--- config.mk ---
export PLATFORM = ihp-sg13g2
export DESIGN_NAME = vec_load_buffer
export DESIGN_NICKNAME = d
export VERILOG_FILES = /design/src/rtl/OpCodes.sv /design/src/rtl/ld_lane_mux.sv /design/src/rtl/vec_load_buffer.sv
export SDC_FILE = /design/constraint.sdc
export NUM_CORES = 1
export LEC_CHECK = 0
export BUFFER_PORTS_ARGS = -buffer_cell sg13g2_buf_2
export CAP_MARGIN = 20
export CORE_UTILIZATION = 38
export CTS_CLUSTER_DIAMETER = 150
export DETAILED_ROUTE_END_ITERATION = 12
export PLACE_DENSITY = 0.57
export SYNTH_ARGS = -nofsm -noshare
export SYNTH_HDL_FRONTEND = slang
export SYNTH_SLANG_ARGS = --single-unit
--- constraint.sdc ---
create_clock -name clk -period 6.12 [get_ports clk]
set_input_delay 0.306 -clock clk [delete_from_list [all_inputs] [get_ports clk]]
set_output_delay 0.306 -clock clk [all_outputs]
set_load 0.03 [all_outputs]
--- src/rtl/OpCodes.sv ---
// Shared opcode/width constants and the load-mode encoding used by the
// register-load path.
package OpCodes;

    localparam int NSIG          = 15;
    localparam int REGLD_PER_CLK = 4;
    localparam int LDBUF_DEPTH   = 4;

    typedef enum logic [1:0] {
        LD_PASS   = 2'd0,
        LD_BCAST  = 2'd1,
        LD_MASKED = 2'd2
    } ld_mode_t;

endpackage

--- src/rtl/ld_lane_mux.sv ---
// Per-beat load-mode application across all lanes. Encoding 3 is reserved:
// it behaves as pass-through and raises the reserved flag.
module ld_lane_mux
    import OpCodes::*;
#(
    parameter int W     = OpCodes::NSIG + 1,
    parameter int LANES = OpCodes::REGLD_PER_CLK
) (
    input  logic [1:0]                  mode,
    input  logic [LANES-1:0]            mask,
    input  logic [LANES-1:0][W-1:0]     data_in,
    output logic [LANES-1:0][W-1:0]     data_out,
    output logic                        reserved
);

    // Select the stored lane values for the beat's mode.
    always_comb begin
        data_out = '0;
        reserved = 1'b0;
        case (mode)
            LD_PASS: begin
                data_out = data_in;
            end
            LD_BCAST: begin
                for (int unsigned i = 0; i < LANES; i++) begin
                    data_out[i] = data_in[0];
                end
            end
            LD_MASKED: begin
                for (int unsigned i = 0; i < LANES; i++) begin
                    data_out[i] = mask[i] ? data_in[i] : '0;
                end
            end
            default: begin
                data_out = data_in;
                reserved = 1'b1;
            end
        endcase
    end

endmodule

--- src/rtl/vec_load_buffer.sv ---
// Register-load stage: applies the load mode at write time and queues beats
// in a DEPTH-entry FIFO with valid/ready on both sides, flush and thread tag.
module vec_load_buffer
    import OpCodes::*;
#(
    parameter int W     = OpCodes::NSIG + 1,
    parameter int LANES = OpCodes::REGLD_PER_CLK,
    parameter int DEPTH = OpCodes::LDBUF_DEPTH,
    parameter int TAG_W = 4
) (
    input  logic                            clk,
    input  logic                            rst,
    input  logic                            flush,
    input  logic                            in_valid,
    output logic                            in_ready,
    input  logic [1:0]                      in_mode,
    input  logic [LANES-1:0]                in_mask,
    input  logic [TAG_W-1:0]                in_tag,
    input  logic [LANES-1:0][W-1:0]         in_data,
    output logic                            out_valid,
    input  logic                            out_ready,
    output logic [LANES-1:0][W-1:0]         out_data,
    output logic [LANES-1:0]                out_mask,
    output logic [TAG_W-1:0]                out_tag,
    output logic [$clog2(DEPTH):0]          count,
    output logic                            err
);

    localparam int PW = $clog2(DEPTH);
    localparam int CW = PW + 1;
    localparam logic [CW-1:0] FULL = CW'(DEPTH);

    logic [LANES-1:0][W-1:0] mem_data [DEPTH];
    logic [LANES-1:0]        mem_mask [DEPTH];
    logic [TAG_W-1:0]        mem_tag  [DEPTH];

    logic [PW-1:0]           wr_ptr;
    logic [PW-1:0]           rd_ptr;

    logic [LANES-1:0][W-1:0] mode_data;
    logic                    mode_reserved;
    logic                    push;
    logic                    pop;

    ld_lane_mux #(
        .W     (W),
        .LANES (LANES)
    ) u_lane_mux (
        .mode     (in_mode),
        .mask     (in_mask),
        .data_in  (in_data),
        .data_out (mode_data),
        .reserved (mode_reserved)
    );

    // Handshake status and transfer qualifiers; no look-ahead on same-cycle pop.
    always_comb begin
        in_ready  = (count < FULL);
        out_valid = (count != '0);
        push      = in_valid & in_ready & ~flush;
        pop       = out_valid & out_ready & ~flush;
    end

    // Head entry is presented directly from storage.
    always_comb begin
        out_data = mem_data[rd_ptr];
        out_mask = mem_mask[rd_ptr];
        out_tag  = mem_tag[rd_ptr];
    end

    // Storage writes; flush leaves contents in place, reset clears them.
    always_ff @(posedge clk or posedge rst) begin
        if (rst) begin
            for (int unsigned i = 0; i < DEPTH; i++) begin
                mem_data[i] <= '0;
                mem_mask[i] <= '0;
                mem_tag[i]  <= '0;
            end
        end else if (push) begin
            mem_data[wr_ptr] <= mode_data;
            mem_mask[wr_ptr] <= in_mask;
            mem_tag[wr_ptr]  <= in_tag;
        end
    end

    // Pointers and occupancy; flush takes priority over push and pop.
    always_ff @(posedge clk or posedge rst) begin
        if (rst) begin
            wr_ptr <= '0;
            rd_ptr <= '0;
            count  <= '0;
        end else if (flush) begin
            wr_ptr <= '0;
            rd_ptr <= '0;
            count  <= '0;
        end else begin
            if (push) begin
                wr_ptr <= wr_ptr + PW'(1);
            end
            if (pop) begin
                rd_ptr <= rd_ptr + PW'(1);
            end
            case ({push, pop})
                2'b10:   count <= count + CW'(1);
                2'b01:   count <= count - CW'(1);
                default: count <= count;
            endcase
        end
    end

    // Sticky reserved-mode indicator, cleared only by reset.
    always_ff @(posedge clk or posedge rst) begin
        if (rst) begin
            err <= 1'b0;
        end else if (push && mode_reserved) begin
            err <= 1'b1;
        end
    end

endmodule

* Yosys cells after proc, flatten, opt, wreduce, memory -nomap -nowiden *
Cells that the tools add are included.

word-level totals
  register bits after elaboration = 296
  output and inout port bits = 78
  word-level logic and storage cells = 83

cells by class
  add/subtract/negate cells = 4
  magnitude comparators = 4
  eq/ne operators = 4
  muxes and demuxes = 28
  bitwise logic cells = 7
  reduce and logical (&&, ||, !) cells = 8

operator list
  kind                 count
  $bwmux 256           1
  $mux 64              3
  $bmux 64 s2          1
  $demux 64 s2         1
  $pmux 64 s2          1
  $mux 16              4
  $bwmux 16            2
  $mux 4               5
  $bmux 4 s2           2
  $demux 4 s2          1
  $mux 2               4
  $ge 3x3->1 const B   2
  $not 2->3            2
  $pmux 3 s2           1
  $reduce_bool 3->1    2
  $add 2x1->2 const B  2
  $and 1x1->1          4
  $eq 2x1->1 const B   2
  $eq 2x2->1 const B   2
  $reduce_bool 2->1    2
  $add 3x1->3 const B  1
  $lt 3x1->1 const B   1
  $lt 3x3->1 const B   1
  $mux 3               1
  6 further kinds      7

* Longest topological paths before layout *
Gate-level depths: netlist (run 1).

  depth in word-level cells = 6
  depth in mapped cells = 9
  mapped depth without buffers = 4

* Modules after synthesis *
Synthesis (run 1) repeated with hierarchy kept, for this count alone.

second synthesis, totals
  cell total of the unflattened synthesis = 958
  area, all modules = 26457.5 um2

modules (own cells, without submodules)
  module           times used  cells an instance  area an instance (um2)  seq. area each (um2)
  vec_load_buffer  1           759                24635.9                 14500.7
  ld_lane_mux      1           199                1821.7                  0.0

* Least setup slack after synthesis (run 1) *
Ideal clock, no wire load.

  kind = reg2out
  start point = register rd_ptr[0]
  end point = output out_data[10] (netlist bit)
  arrival = 0.954 ns
  path slack = 4.860 ns
  cell stages (with the launch flop) = 5
  cell sequence = dfrbpq_1 buf_1 buf_2 buf_2 mux4_1

RTL lines
  what                    line                    text
  start, declared         vec_load_buffer.sv:38   logic [PW-1:0] rd_ptr;
  start signal, assigned  vec_load_buffer.sv:101  rd_ptr <= rd_ptr + PW'(1);
  end, declared           vec_load_buffer.sv:22   output logic [LANES-1:0][W-1:0] out_data,

==> metrics.log, run 1 <==
INFO  metric outcome = finished, final reports clean
INFO  metric drc = 0
INFO  metric final.min_clock_period = 2.45 ns
INFO  metric length_of_routed_metal3_wiring = 26400 um
INFO  metric r2r_start = count[2]$_DFFE_PP0P_
INFO  metric p_comb_share = 15.0%
INFO  metric worst_clock_skew = 0.00848 ns
INFO  metric synth.ff_latch_count = 296
INFO  metric placement.io_buffers = 156
INFO  metric ctsResizeCount = 0
INFO  metric synth_area_per_cell = 24.6 sq um
INFO  metric grt_usage = 8.27%
INFO  metric initialDrtViolationCount = 505
INFO  metric synth-warning-count = 1
INFO  metric syn_inst = 1034
INFO  metric grt_overflow = 0
INFO  metric layout.nets = 1378
INFO  metric nFillCells = 3766
INFO  metric powerDensity = 210 nW/um^2
INFO  metric antenna_found_initial = 0
INFO  metric min-delay-start = flush
INFO  metric cp.arrival = 2.14 ns
INFO  metric fp.dieH = 294 um
INFO  metric dr_wl_metal4 = 731 um
INFO  metric cellInternalPower = 0.00486 W
INFO  metric grt_start_max_net_pins = 9
INFO  metric worst_hold_path_type = in -> reg
INFO  metric post-cts-setup-buffers = 0
INFO  metric critPathMaxFanout = 8
INFO  metric worstSetupEndpointType = output pin
INFO  metric final_tns_setup = 0 ns
INFO  metric clock-sinks = 296
INFO  metric hold_violations = 0
INFO  metric switching_power = 0.00120 W
INFO  metric drive_gt1_share = 16.2%
INFO  metric diodes = 0
INFO  metric drt_first_pass_iters = 4
INFO  metric fin_crit_sh = 40.0%
INFO  metric ir_worst_vdd = 1.83 mV
INFO  metric worst-r2r-setup-slack = 4.06 ns
INFO  metric finalSetupViolations = 0
INFO  metric cts_root_buffer = buf_8
INFO  metric sw_frac_of_total = 19.7%
INFO  metric fin_total_pwr = 0.00606 W
INFO  metric syn2layout_area_growth = 13.4%
INFO  metric post_drt_wl_per_cell = 42.4 um
INFO  metric htree_levels = 3
INFO  metric route.final.wire_length = 55100 um
INFO  metric max_slew_margin = 77.5%
INFO  metric cts_tree = built
INFO  metric path_clk_slew = 0.03 ns
INFO  metric slew_violations = 0
INFO  metric reg_to_reg_critical_path_endpoint = mem_data[36]$_DFFE_PP0P_
INFO  metric num_tap_cells = 0
INFO  metric power.static_leakage = 2560 nW
INFO  metric dr_total_vias = 9104
INFO  metric synthesis.nets = 1113
INFO  metric metal2Wirelength = 28000 um
INFO  metric core-area = 66400 sq um
INFO  metric syn-cell-area = 25400 sq um
INFO  metric synth_ff_type = dfrbpq_1
INFO  metric initial_utilization = 38.3%
INFO  metric place_congestion = 0.498
INFO  metric power.sequential.fraction = 58.0%
INFO  metric clock_power_share = 27.0%
INFO  metric startpoint = rd_ptr[0]$_DFFE_PP0P_
INFO  metric synth_seq_area_share = 57.0%
INFO  metric yosys.cell_types.count = 30
INFO  metric clock.fmax = 408 MHz
INFO  metric floorplan.io_pins = 157
INFO  metric layout.cells.most_common = dfrbpq_1
INFO  metric crit_required = 5.81 ns
INFO  metric detail-route-antenna-nets = 0
INFO  metric ctsHoldBuffers = 0
INFO  metric rsz0062_at_grt = no
INFO  metric worst_skew_pair.late_latency = 0.31 ns
INFO  metric cts.path.max_buffers = 3
INFO  metric via_count_of_the_first_global_routing_pass = 10100
INFO  metric vias_per_cell = 7.00
INFO  metric cap_viol_max_count = 0
INFO  metric worstSetupPathType = reg -> out
INFO  metric timing.critical_path.from_type = flip-flop
INFO  metric reg2regPathDepth = 6
INFO  metric post-dp-hpwl = 42400 um
INFO  metric std_cell_rows = 68
INFO  metric final_cell_mix = 296 x dfrbpq_1, 224 x mux2_1, 156 x buf_2
INFO  metric fanout_violations = 0
INFO  metric critPathCapture = out_data[41]
INFO  metric cts_buffers = 46
INFO  metric floorplan.die.width = 294 um
INFO  metric fp.dieArea = 86300 sq um
INFO  metric grt_pass1_wl = 80300 um
INFO  metric worst_pin_slew = 0.565 ns
==> sequential cells by signal, summed over array words and instances (netlist names) <==
signal,flops
err,1
mem_mask,16
mem_tag,16
wr_ptr,2
rd_ptr,2
mem_data,256
count,3
==> metal layers <==
metal   GRT usage, %  part of all wire, %  up-vias
Metal5             0                    0        -
Metal4             0                  1.3        0
Metal3          14.2                   48       77
Metal2          19.3                   51     4436
Metal1             -                    -     4591
==> cell families after synthesis <==
kind of cell	synth area share, %
xor gates and xnor gates	0.171
buffers and inverters	4.46
muxes	26.8
and+or+nand+nor	7.24
AOI/OAI and AO/OA	4.37
DFF	57.0
==> how the worst min path moves through the flow <==
stage | end | slack [ns] | cells past startpoint
after global routing | count[2]$_DFFE_PP0P_ | 0.13 | 2
after global placement | mem_data[75]$_DFFE_PP0P_ | 0.27 | 2
final | count[2]$_DFFE_PP0P_ | 0.17 | 2
after detailed placement | mem_data[206]$_DFFE_PP0P_ | 0.28 | 2
after CTS | count[2]$_DFFE_PP0P_ | 0.14 | 2
after floorplan | mem_data[128]$_DFFE_PP0P_ | 0.26 | 2
==> cell usage after synthesis (6+ instances only) <==
master	instances	share of area [%]
a21oi_1	53	1.9
nand2_1	81	2.3
mux4_1	72	11
mux2_1	224	16
inv_1	6	0.13
dfrbpq_1	296	57
buf_4	20	1.1
buf_8	17	1.6
buf_2	28	1.0
o21ai_1	67	2.4
nor3_1	49	1.7
buf_1	19	0.54
nor2_1	68	1.9
==> power groups by stage <==
stage | Sequential, W | Combinational [W] | Clock (W)
6_report | 0.00351 | 0.000912 | 0.00164
5_1_grt | 0.00355 | 0.000993 | 0.00171
4_1_cts | 0.00352 | 0.000930 | 0.00164
3_5_place_dp | 0.00353 | 0.000926 | 0
3_3_place_gp | 0.00353 | 0.000918 | 0
2_1_floorplan | 0.00351 | 0.000679 | 0
==> per-stage QoR <==
step                      worst slack (ns)  cells  hold slack, ns  area (sq um)  utilization (%)
final                                 3.67   1300           0.166         28900             43.5
after detailed placement              3.86   1251           0.276         26800             40.4
after global routing                  3.52   1300           0.130         28900             43.5
after floorplan                      0.613   1034           0.262         25400                -
after CTS                             3.63   1300           0.137         28900             43.5
after global placement                3.92   1251           0.272         26800             40.4
==> cell type report <==
class | count | area [sq um] | share of cell area [%]
flip-flops and latches | 296 | 14500 | 50.3
multi-input cells | 646 | 9810 | 34.0
repair buffers | 301 | 2470 | 8.55
clock buffers | 49 | 2030 | 7.02
inverters | 8 | 50.8 | 0.176
==> worst max-delay path: stages (launching register included) <==
cell and delay, ns:
dfrbpq_1 0.27, buf_1 0.31, buf_1 0.33, buf_1 0.43, mux4_1 0.36, buf_2 0.13
(Power assumes the default switching activity.)
==> run 2, diff against run 1 <==
--- a/config.mk
+++ b/config.mk
@@ -10,7 +10,7 @@
 export CORE_UTILIZATION = 38
 export CTS_CLUSTER_DIAMETER = 150
 export DETAILED_ROUTE_END_ITERATION = 12
-export PLACE_DENSITY = 0.57
+export PLACE_DENSITY = 0.59
 export SYNTH_ARGS = -nofsm -noshare
 export SYNTH_HDL_FRONTEND = slang
 export SYNTH_SLANG_ARGS = --single-unit
==> constraint.sdc (replaced) <==
create_clock -name clk -period 2.1 [get_ports clk]
set_input_delay 0.105 -clock clk [delete_from_list [all_inputs] [get_ports clk]]
set_output_delay 0.105 -clock clk [all_outputs]
set_load 0.03 [all_outputs]
==> run 2 against run 1 <==
  * Wire length is 0.70% lower
  * Core utilization is 0.53 points higher
  * Clock skew is 0.00099 ns higher
  * First-iteration DRC count is 14% lower
  * Count of clock-buffer cells in the layout stayed put
  * Critical path depth stayed put
  * Sequential cell count stayed put
  * Power grew to 2.9 times the previous value
  * Hold slack worse by 0.12 ns
  * Combinational power grew to 2.9 times the previous value
  * Global-route usage hardly changed
  * Critical path type is now reg -> reg
  * Largest power group unchanged
  * Highest routed layer unchanged
==> metrics.log, run 2 (same netlist as run 1, synthesis figures left out) <==
INFO  metric critical-path-top-delay-family = simple AND/OR/NAND/NOR gates
INFO  metric route.final.wire_length = 54800 um
INFO  metric path_cells = nor2b_1 > nand4_1 > buf_1 > buf_1 > mux2_1
INFO  metric floorplan.die.width = 294 um
INFO  metric largest_registers = mem_data x256, mem_mask x16, mem_tag x16
INFO  metric final.min_clock_period = 1.76 ns
INFO  metric layout_setup_ws = 0.340 ns
INFO  metric crit_top_cell = buf_1
INFO  metric vias_per_cell = 6.85
INFO  metric crit_required = 2.29 ns
INFO  metric dr_total_vias = 9096
INFO  metric rsz0062_at_grt = no
INFO  metric outcome = finished, final reports clean
INFO  metric worstSetupEndpointType = flip-flop
INFO  metric largest_register_ff_count = 256
INFO  metric layout.nets = 1405
INFO  metric post_drt_wl_per_cell = 41.3 um
INFO  metric drc = 0
INFO  metric fin_area = 29200 sq um
INFO  metric p_comb_share = 15.1%
INFO  metric std_cell_rows = 68
INFO  metric power.static_leakage = 2540 nW
INFO  metric cellInternalPower = 0.0142 W
INFO  metric powerDensity = 603 nW/um^2
INFO  metric worst_hold_path_type = in -> async
INFO  metric initialDrtViolationCount = 435
INFO  metric post-cts-setup-buffers = 0
INFO  metric regMostFlops = mem_data
INFO  metric drive_gt1_share = 18.0%
INFO  metric syn2layout_area_growth = 14.8%
INFO  metric timing.critical_path.from_type = flip-flop
INFO  metric diodes = 0
INFO  metric max_slew_margin = 78.4%
INFO  metric grt_overflow = 0
INFO  metric worstSetupPathType = reg -> reg
INFO  metric instances_no_fill = 1327
INFO  metric cp.arrival = 1.95 ns
INFO  metric critPathSlowestCell = nand4_1
INFO  metric final_cell_mix = 296 x dfrbpq_1, 224 x mux2_1, 176 x buf_2
INFO  metric num_tap_cells = 0
INFO  metric ctsResizeCount = 0
INFO  metric fin_crit_sh = 83.8%
INFO  metric place_congestion = 0.507
INFO  metric hold_violations = 0
INFO  metric layout.cells.most_common = dfrbpq_1
INFO  metric cts_tree = built
INFO  metric detailed_place.area = 27100 sq um
INFO  metric critical_path_buf_inv_count = 2
INFO  metric worst_clock_skew = 0.00946 ns
INFO  metric fp.dieH = 294 um
INFO  metric fp.dieArea = 86300 sq um
INFO  metric post-dp-hpwl = 42100 um
INFO  metric grt_pass1_wl = 80100 um
INFO  metric critPathMaxFanout = 8
INFO  metric antenna_found_initial = 0
INFO  metric cts_root_buffer = buf_8
INFO  metric clock.fmax = 568 MHz
INFO  metric dr_wl_metal4 = 1780 um
INFO  metric core-area = 66400 sq um
INFO  metric sw_frac_of_total = 19.4%
INFO  metric via_count_of_the_first_global_routing_pass = 10100
INFO  metric switching_power = 0.00343 W
INFO  metric length_of_routed_metal3_wiring = 25800 um
INFO  metric cp_slowest_stage_delay = 0.36 ns
INFO  metric grt_usage = 8.24%
INFO  metric metal2Wirelength = 27200 um
INFO  metric worst_skew_pair.late_latency = 0.31 ns
INFO  metric pre_cts_ws = 0.328 ns
INFO  metric fanout_violations = 0
INFO  metric ctsHoldBuffers = 5
INFO  metric placement.io_buffers = 156
INFO  metric power.sequential.fraction = 58.1%
INFO  metric finalSetupViolations = 0
INFO  metric floorplan.io_pins = 157
INFO  metric detail-route-antenna-nets = 0
INFO  metric clock_power_share = 26.8%
INFO  metric cap_viol_max_count = 0
INFO  metric placed_cells = 1273
INFO  metric cts.path.max_buffers = 3
INFO  metric drt_first_pass_iters = 4
INFO  metric initial_utilization = 38.3%
INFO  metric ir_worst_vdd = 7.80 mV
INFO  metric slew_violations = 0
INFO  metric worst_pin_slew = 0.542 ns
INFO  metric cts_buffers = 46
INFO  metric path_clk_slew = 0.03 ns
INFO  metric final_tns_setup = 0 ns
INFO  metric clock-sinks = 296
INFO  metric grt_start_max_net_pins = 9
INFO  metric htree_levels = 3
INFO  metric hold_slack = 0.0475 ns
==> run 2: power by group through the flow <==
stage,registers [W],clock network [W],logic [W]
after floorplan,0.0101,0,0.00198
after global placement,0.0103,0,0.00267
after detailed placement,0.0103,0,0.00270
after CTS,0.0102,0.00476,0.00272
after global routing,0.0104,0.00494,0.00291
final,0.0102,0.00472,0.00266
==> run 2: metrics by stage <==
step	power [W]	utilization, %
floorplan	0.0121	-
global placement	0.0129	40.8
detailed placement	0.0130	40.8
CTS	0.0177	44.0
global route	0.0182	44.0
finish	0.0176	44.0
==> run 2: worst paths after layout <==
check                      cells after the start                startpoint                        end  slack, ns
hold / removal                                 2                       rst  mem_data[216]$_DFFE_PP0P_       0.05
min in group clk                               2                in_mask[0]    mem_mask[8]$_DFFE_PP0P_       0.05
hold reg to reg                                2  mem_data[74]$_DFFE_PP0P_   mem_data[74]$_DFFE_PP0P_       0.28
setup / recovery                               5      count[2]$_DFFE_PP0P_   mem_data[42]$_DFFE_PP0P_       0.34
max in group asynchronous                      5                       rst  mem_data[121]$_DFFE_PP0P_       1.33
setup reg to reg                               5      count[2]$_DFFE_PP0P_   mem_data[42]$_DFFE_PP0P_       0.34
==> run 2: per-layer routing <==
metal | share of wire, % | track usage, %
Metal5 | 0 | 0
Metal4 | 3.2 | 0.174
Metal3 | 47 | 14.0
Metal2 | 50 | 19.2
==> run 2: layout make-up <==
type,instances,area (sq um)
fillers,3757,37200
flip-flops and latches,296,14500
multi-input cells,646,9810
repair buffers,328,2810
clock buffers,49,2030
inverters,8,56.2
==> run 3, diff against run 2 <==
--- a/config.mk
+++ b/config.mk
@@ -5,12 +5,13 @@
 export SDC_FILE = /design/constraint.sdc
 export NUM_CORES = 1
 export LEC_CHECK = 0
+export ABC_AREA = 1
 export BUFFER_PORTS_ARGS = -buffer_cell sg13g2_buf_2
 export CAP_MARGIN = 20
 export CORE_UTILIZATION = 38
 export CTS_CLUSTER_DIAMETER = 150
 export DETAILED_ROUTE_END_ITERATION = 12
-export PLACE_DENSITY = 0.59
+export PLACE_DENSITY = 0.57
 export SYNTH_ARGS = -nofsm -noshare
 export SYNTH_HDL_FRONTEND = slang
 export SYNTH_SLANG_ARGS = --single-unit
==> constraint.sdc (replaced) <==
create_clock -name clk -period 1.8 [get_ports clk]
set_input_delay 0.09 -clock clk [delete_from_list [all_inputs] [get_ports clk]]
set_output_delay 0.09 -clock clk [all_outputs]
set_load 0.03 [all_outputs]
==> run 3 against run 2 <==
  * Critical path depth is 1 higher
  * Hold slack worse by 0.013 ns
  * Clock power is 17% higher
  * Cell count is 19% higher
  * First-iteration DRC count is 7.6% higher
  * Combinational power is 140% higher
  * Count of clock-buffer cells in the layout stayed put
  * Largest power group unchanged
  * Highest routed layer is now Metal5
==> metrics.log, run 3 <==
INFO  metric worst_hold_path.endpoint = mem_tag[15]$_DFFE_PP0P_
INFO  metric final_cell_mix = 296 x dfrbpq_1, 256 x mux2_1, 188 x buf_2
INFO  metric hold_depth = 3
INFO  metric reg2regPathDepth = 6
INFO  metric clock.fmax = 624 MHz
INFO  metric fp.dieArea = 86800 sq um
INFO  metric synthesis.nets = 1344
INFO  metric via_count_of_the_first_global_routing_pass = 11100
INFO  metric cts_tree = built
INFO  metric drive_gt1_share = 19.1%
INFO  metric layout.nets = 1662
INFO  metric std_cell_rows = 68
INFO  metric nFillCells = 3867
INFO  metric cp_slowest_stage_delay = 0.26 ns
INFO  metric drc = 0
INFO  metric grt_overflow = 0
INFO  metric route.final.wire_length = 57800 um
INFO  metric cts.path.max_buffers = 3
INFO  metric synth_ff_type = dfrbpq_1
INFO  metric critical-path-top-delay-family = buffers and inverters
INFO  metric critical_path_buf_inv_count = 4
INFO  metric cts_buffers = 46
INFO  metric ir_worst_vdd = 11.0 mV
INFO  metric syn-cell-area = 25600 sq um
INFO  metric worst_clock_skew = 0.00886 ns
INFO  metric antenna_found_initial = 0
INFO  metric cts_root_buffer = buf_8
INFO  metric num_tap_cells = 0
INFO  metric drt_first_pass_iters = 4
INFO  metric powerDensity = 861 nW/um^2
INFO  metric hold_slack = 0.0341 ns
INFO  metric cap_viol_max_count = 0
INFO  metric worst_pin_slew = 0.352 ns
INFO  metric core-area = 66600 sq um
INFO  metric final.min_clock_period = 1.60 ns
INFO  metric timing.critical_path.from_type = flip-flop
INFO  metric initialDrtViolationCount = 468
INFO  metric synth-warning-count = 1
INFO  metric worstSetupPathType = reg -> out
INFO  metric globalRoutemetal3Util = 14.8%
INFO  metric initial_utilization = 38.4%
INFO  metric syn_inst = 1265
INFO  metric outcome = finished, final reports clean
INFO  metric syn2layout_area_growth = 17.1%
INFO  metric diodes = 0
INFO  metric finalSetupViolations = 0
INFO  metric r2r_start = count[2]$_DFFE_PP0P_
INFO  metric slew_violations = 0
INFO  metric grt_usage = 8.55%
INFO  metric yosys.area.top_type = dfrbpq_1
INFO  metric synth.ff_latch_count = 296
INFO  metric crit_top_cell = buf_1
INFO  metric fp.dieH = 295 um
INFO  metric max_slew_margin = 85.9%
INFO  metric worst-r2r-setup-slack = 0.31 ns
INFO  metric critPathSlowestCell = dfrbpq_1
INFO  metric final_tns_setup = 0 ns
INFO  metric crit_required = 1.71 ns
INFO  metric netlist_top_cells_area = dfrbpq_1 57%, mux2_1 18%, a21oi_1 6.4%, nand2_1 4.7%, a22oi_1 3.0%
INFO  metric floorplan.io_pins = 157
INFO  metric worst_skew_pair.late_latency = 0.31 ns
INFO  metric fin_crit_sh = 89.0%
INFO  metric post-cts-setup-buffers = 0
INFO  metric worstSetupEndpointType = output pin
INFO  metric yosysMostFrequentCell = dfrbpq_1
INFO  metric cp.arrival = 1.51 ns
INFO  metric path_cells = inv_2 > buf_1 > buf_1 > a21oi_1 > a22oi_1 > buf_2
INFO  metric placement.io_buffers = 156
INFO  metric reg_to_reg_critical_path_endpoint = mem_data[172]$_DFFE_PP0P_
INFO  metric grt_start_max_net_pins = 9
INFO  metric postLayoutCoreUtil = 45.0%
INFO  metric largest_register_ff_count = 256
INFO  metric rsz0062_at_grt = no
INFO  metric power.static_leakage = 2500 nW
INFO  metric synth_seq_area_share = 56.6%
INFO  metric post_drt_wl_per_cell = 36.5 um
INFO  metric synth_largest_type_area_fraction = 56.6%
INFO  metric worst_hold_path_type = in -> reg
INFO  metric regMostFlops = mem_data
INFO  metric vias_per_cell = 6.44
INFO  metric place_congestion = 0.517
INFO  metric top_post_synthesis_cells_by_count = 296 x dfrbpq_1, 256 x mux2_1, 181 x a21oi_1
INFO  metric largest_registers = mem_data x256, mem_mask x16, mem_tag x16
INFO  metric layout.cells.most_common = dfrbpq_1
INFO  metric gr-usage-metal4 = 0.0837%
INFO  metric floorplan.die.width = 295 um
INFO  metric seq_area = 14500 sq um
INFO  metric grt.metal2_usage = 19.8%
INFO  metric fanout_violations = 0
INFO  metric hold_violations = 0
INFO  metric post-dp-hpwl = 44600 um
INFO  metric grt_pass1_wl = 84300 um
INFO  metric critPathMaxFanout = 8
INFO  metric detail-route-antenna-nets = 0
INFO  metric dr_total_vias = 10200
INFO  metric htree_levels = 3
INFO  metric yosys.cell_types.count = 27
INFO  metric synth_area_per_cell = 20.2 sq um
INFO  metric area_used_by_multi_input_combinational_logic = 9470 sq um
INFO  metric clock-sinks = 296
INFO  metric globalRoute.busiestLayer = Metal2
INFO  metric path_clk_slew = 0.03 ns
INFO  metric min-delay-start = in_tag[3]
## run 3: kinds of logic after synthesis
kind of cell,synth area share [%]
flops,56.6
simple gates,7.30
xor+xnor,0.0567
buf+inv,6.40
compound gates,11.5
mux,18.1
## run 3: report_power, final
part / total [W] / internal [W] / switching [W]
clock network: 0.00550 / 0.00358 / 0.00191
logic: 0.00649 / 0.00285 / 0.00364
registers: 0.0138 / 0.0129 / 0.000960
total: 0.0258 / 0.0193 / 0.00651
## run 3: how the worst max path moves through the flow
| stage | from | end | slack, ns | depth (start not counted) |
|---|---|---|---|---|
| floorplan | rst | count[0]$_DFFE_PP0P_ | 0.21 | 1 |
| global placement | in_mode[0] | mem_data[22]$_DFFE_PP0P_ | 0.31 | 7 |
| detailed placement | count[2]$_DFFE_PP0P_ | mem_data[172]$_DFFE_PP0P_ | 0.30 | 6 |
| CTS | rd_ptr[0]$_DFFE_PP0P_ | out_data[3] | 0.04 | 6 |
| global route | rd_ptr[0]$_DFFE_PP0P_ | out_data[32] | 0.01 | 8 |
| finish | rd_ptr[1]$_DFFE_PP0P_ | out_data[3] | 0.20 | 6 |
## run 3: per-layer routing
metal	vias up	share of wire, %	wire length, um
Metal5	-	0.024	14
Metal4	4	1.3	739
Metal3	94	48	27700
Metal2	4850	51	29400
Metal1	5255	-	-
## run 3: through the flow
stage	cell area [sq um]	total power, W	worst slack, ns	std cells
floorplan	25600	0.0180	0.210	1265
global placement	27900	0.0203	0.313	1530
detailed placement	27900	0.0204	0.299	1530
CTS	30000	0.0259	0.0407	1584
global route	30000	0.0269	0.0139	1584
finish	30000	0.0258	0.198	1584
## run 3: worst min-delay path, delay by kind of cell
| kind | cells | cell delay, ns |
|---|---|---|
| buffers and inverters | 2 | 0.14 |
| AOI/OAI and AO/OA | 1 | 0.08 |
## run 3: area by class of cell
type	count	share of cell area, %
timing repair buffer	360	10.7
inverter	70	2.59
clock buffer	49	6.76
sequential	296	48.3
multi-input combinational	809	31.6
## run 3: timing repair
action | CTS | global route
endpoints found under the setup margin | 1 | 38
hold endpoints to repair | 5 | 0
resized for setup | 1 | 10
hold buffers | 5 | 0
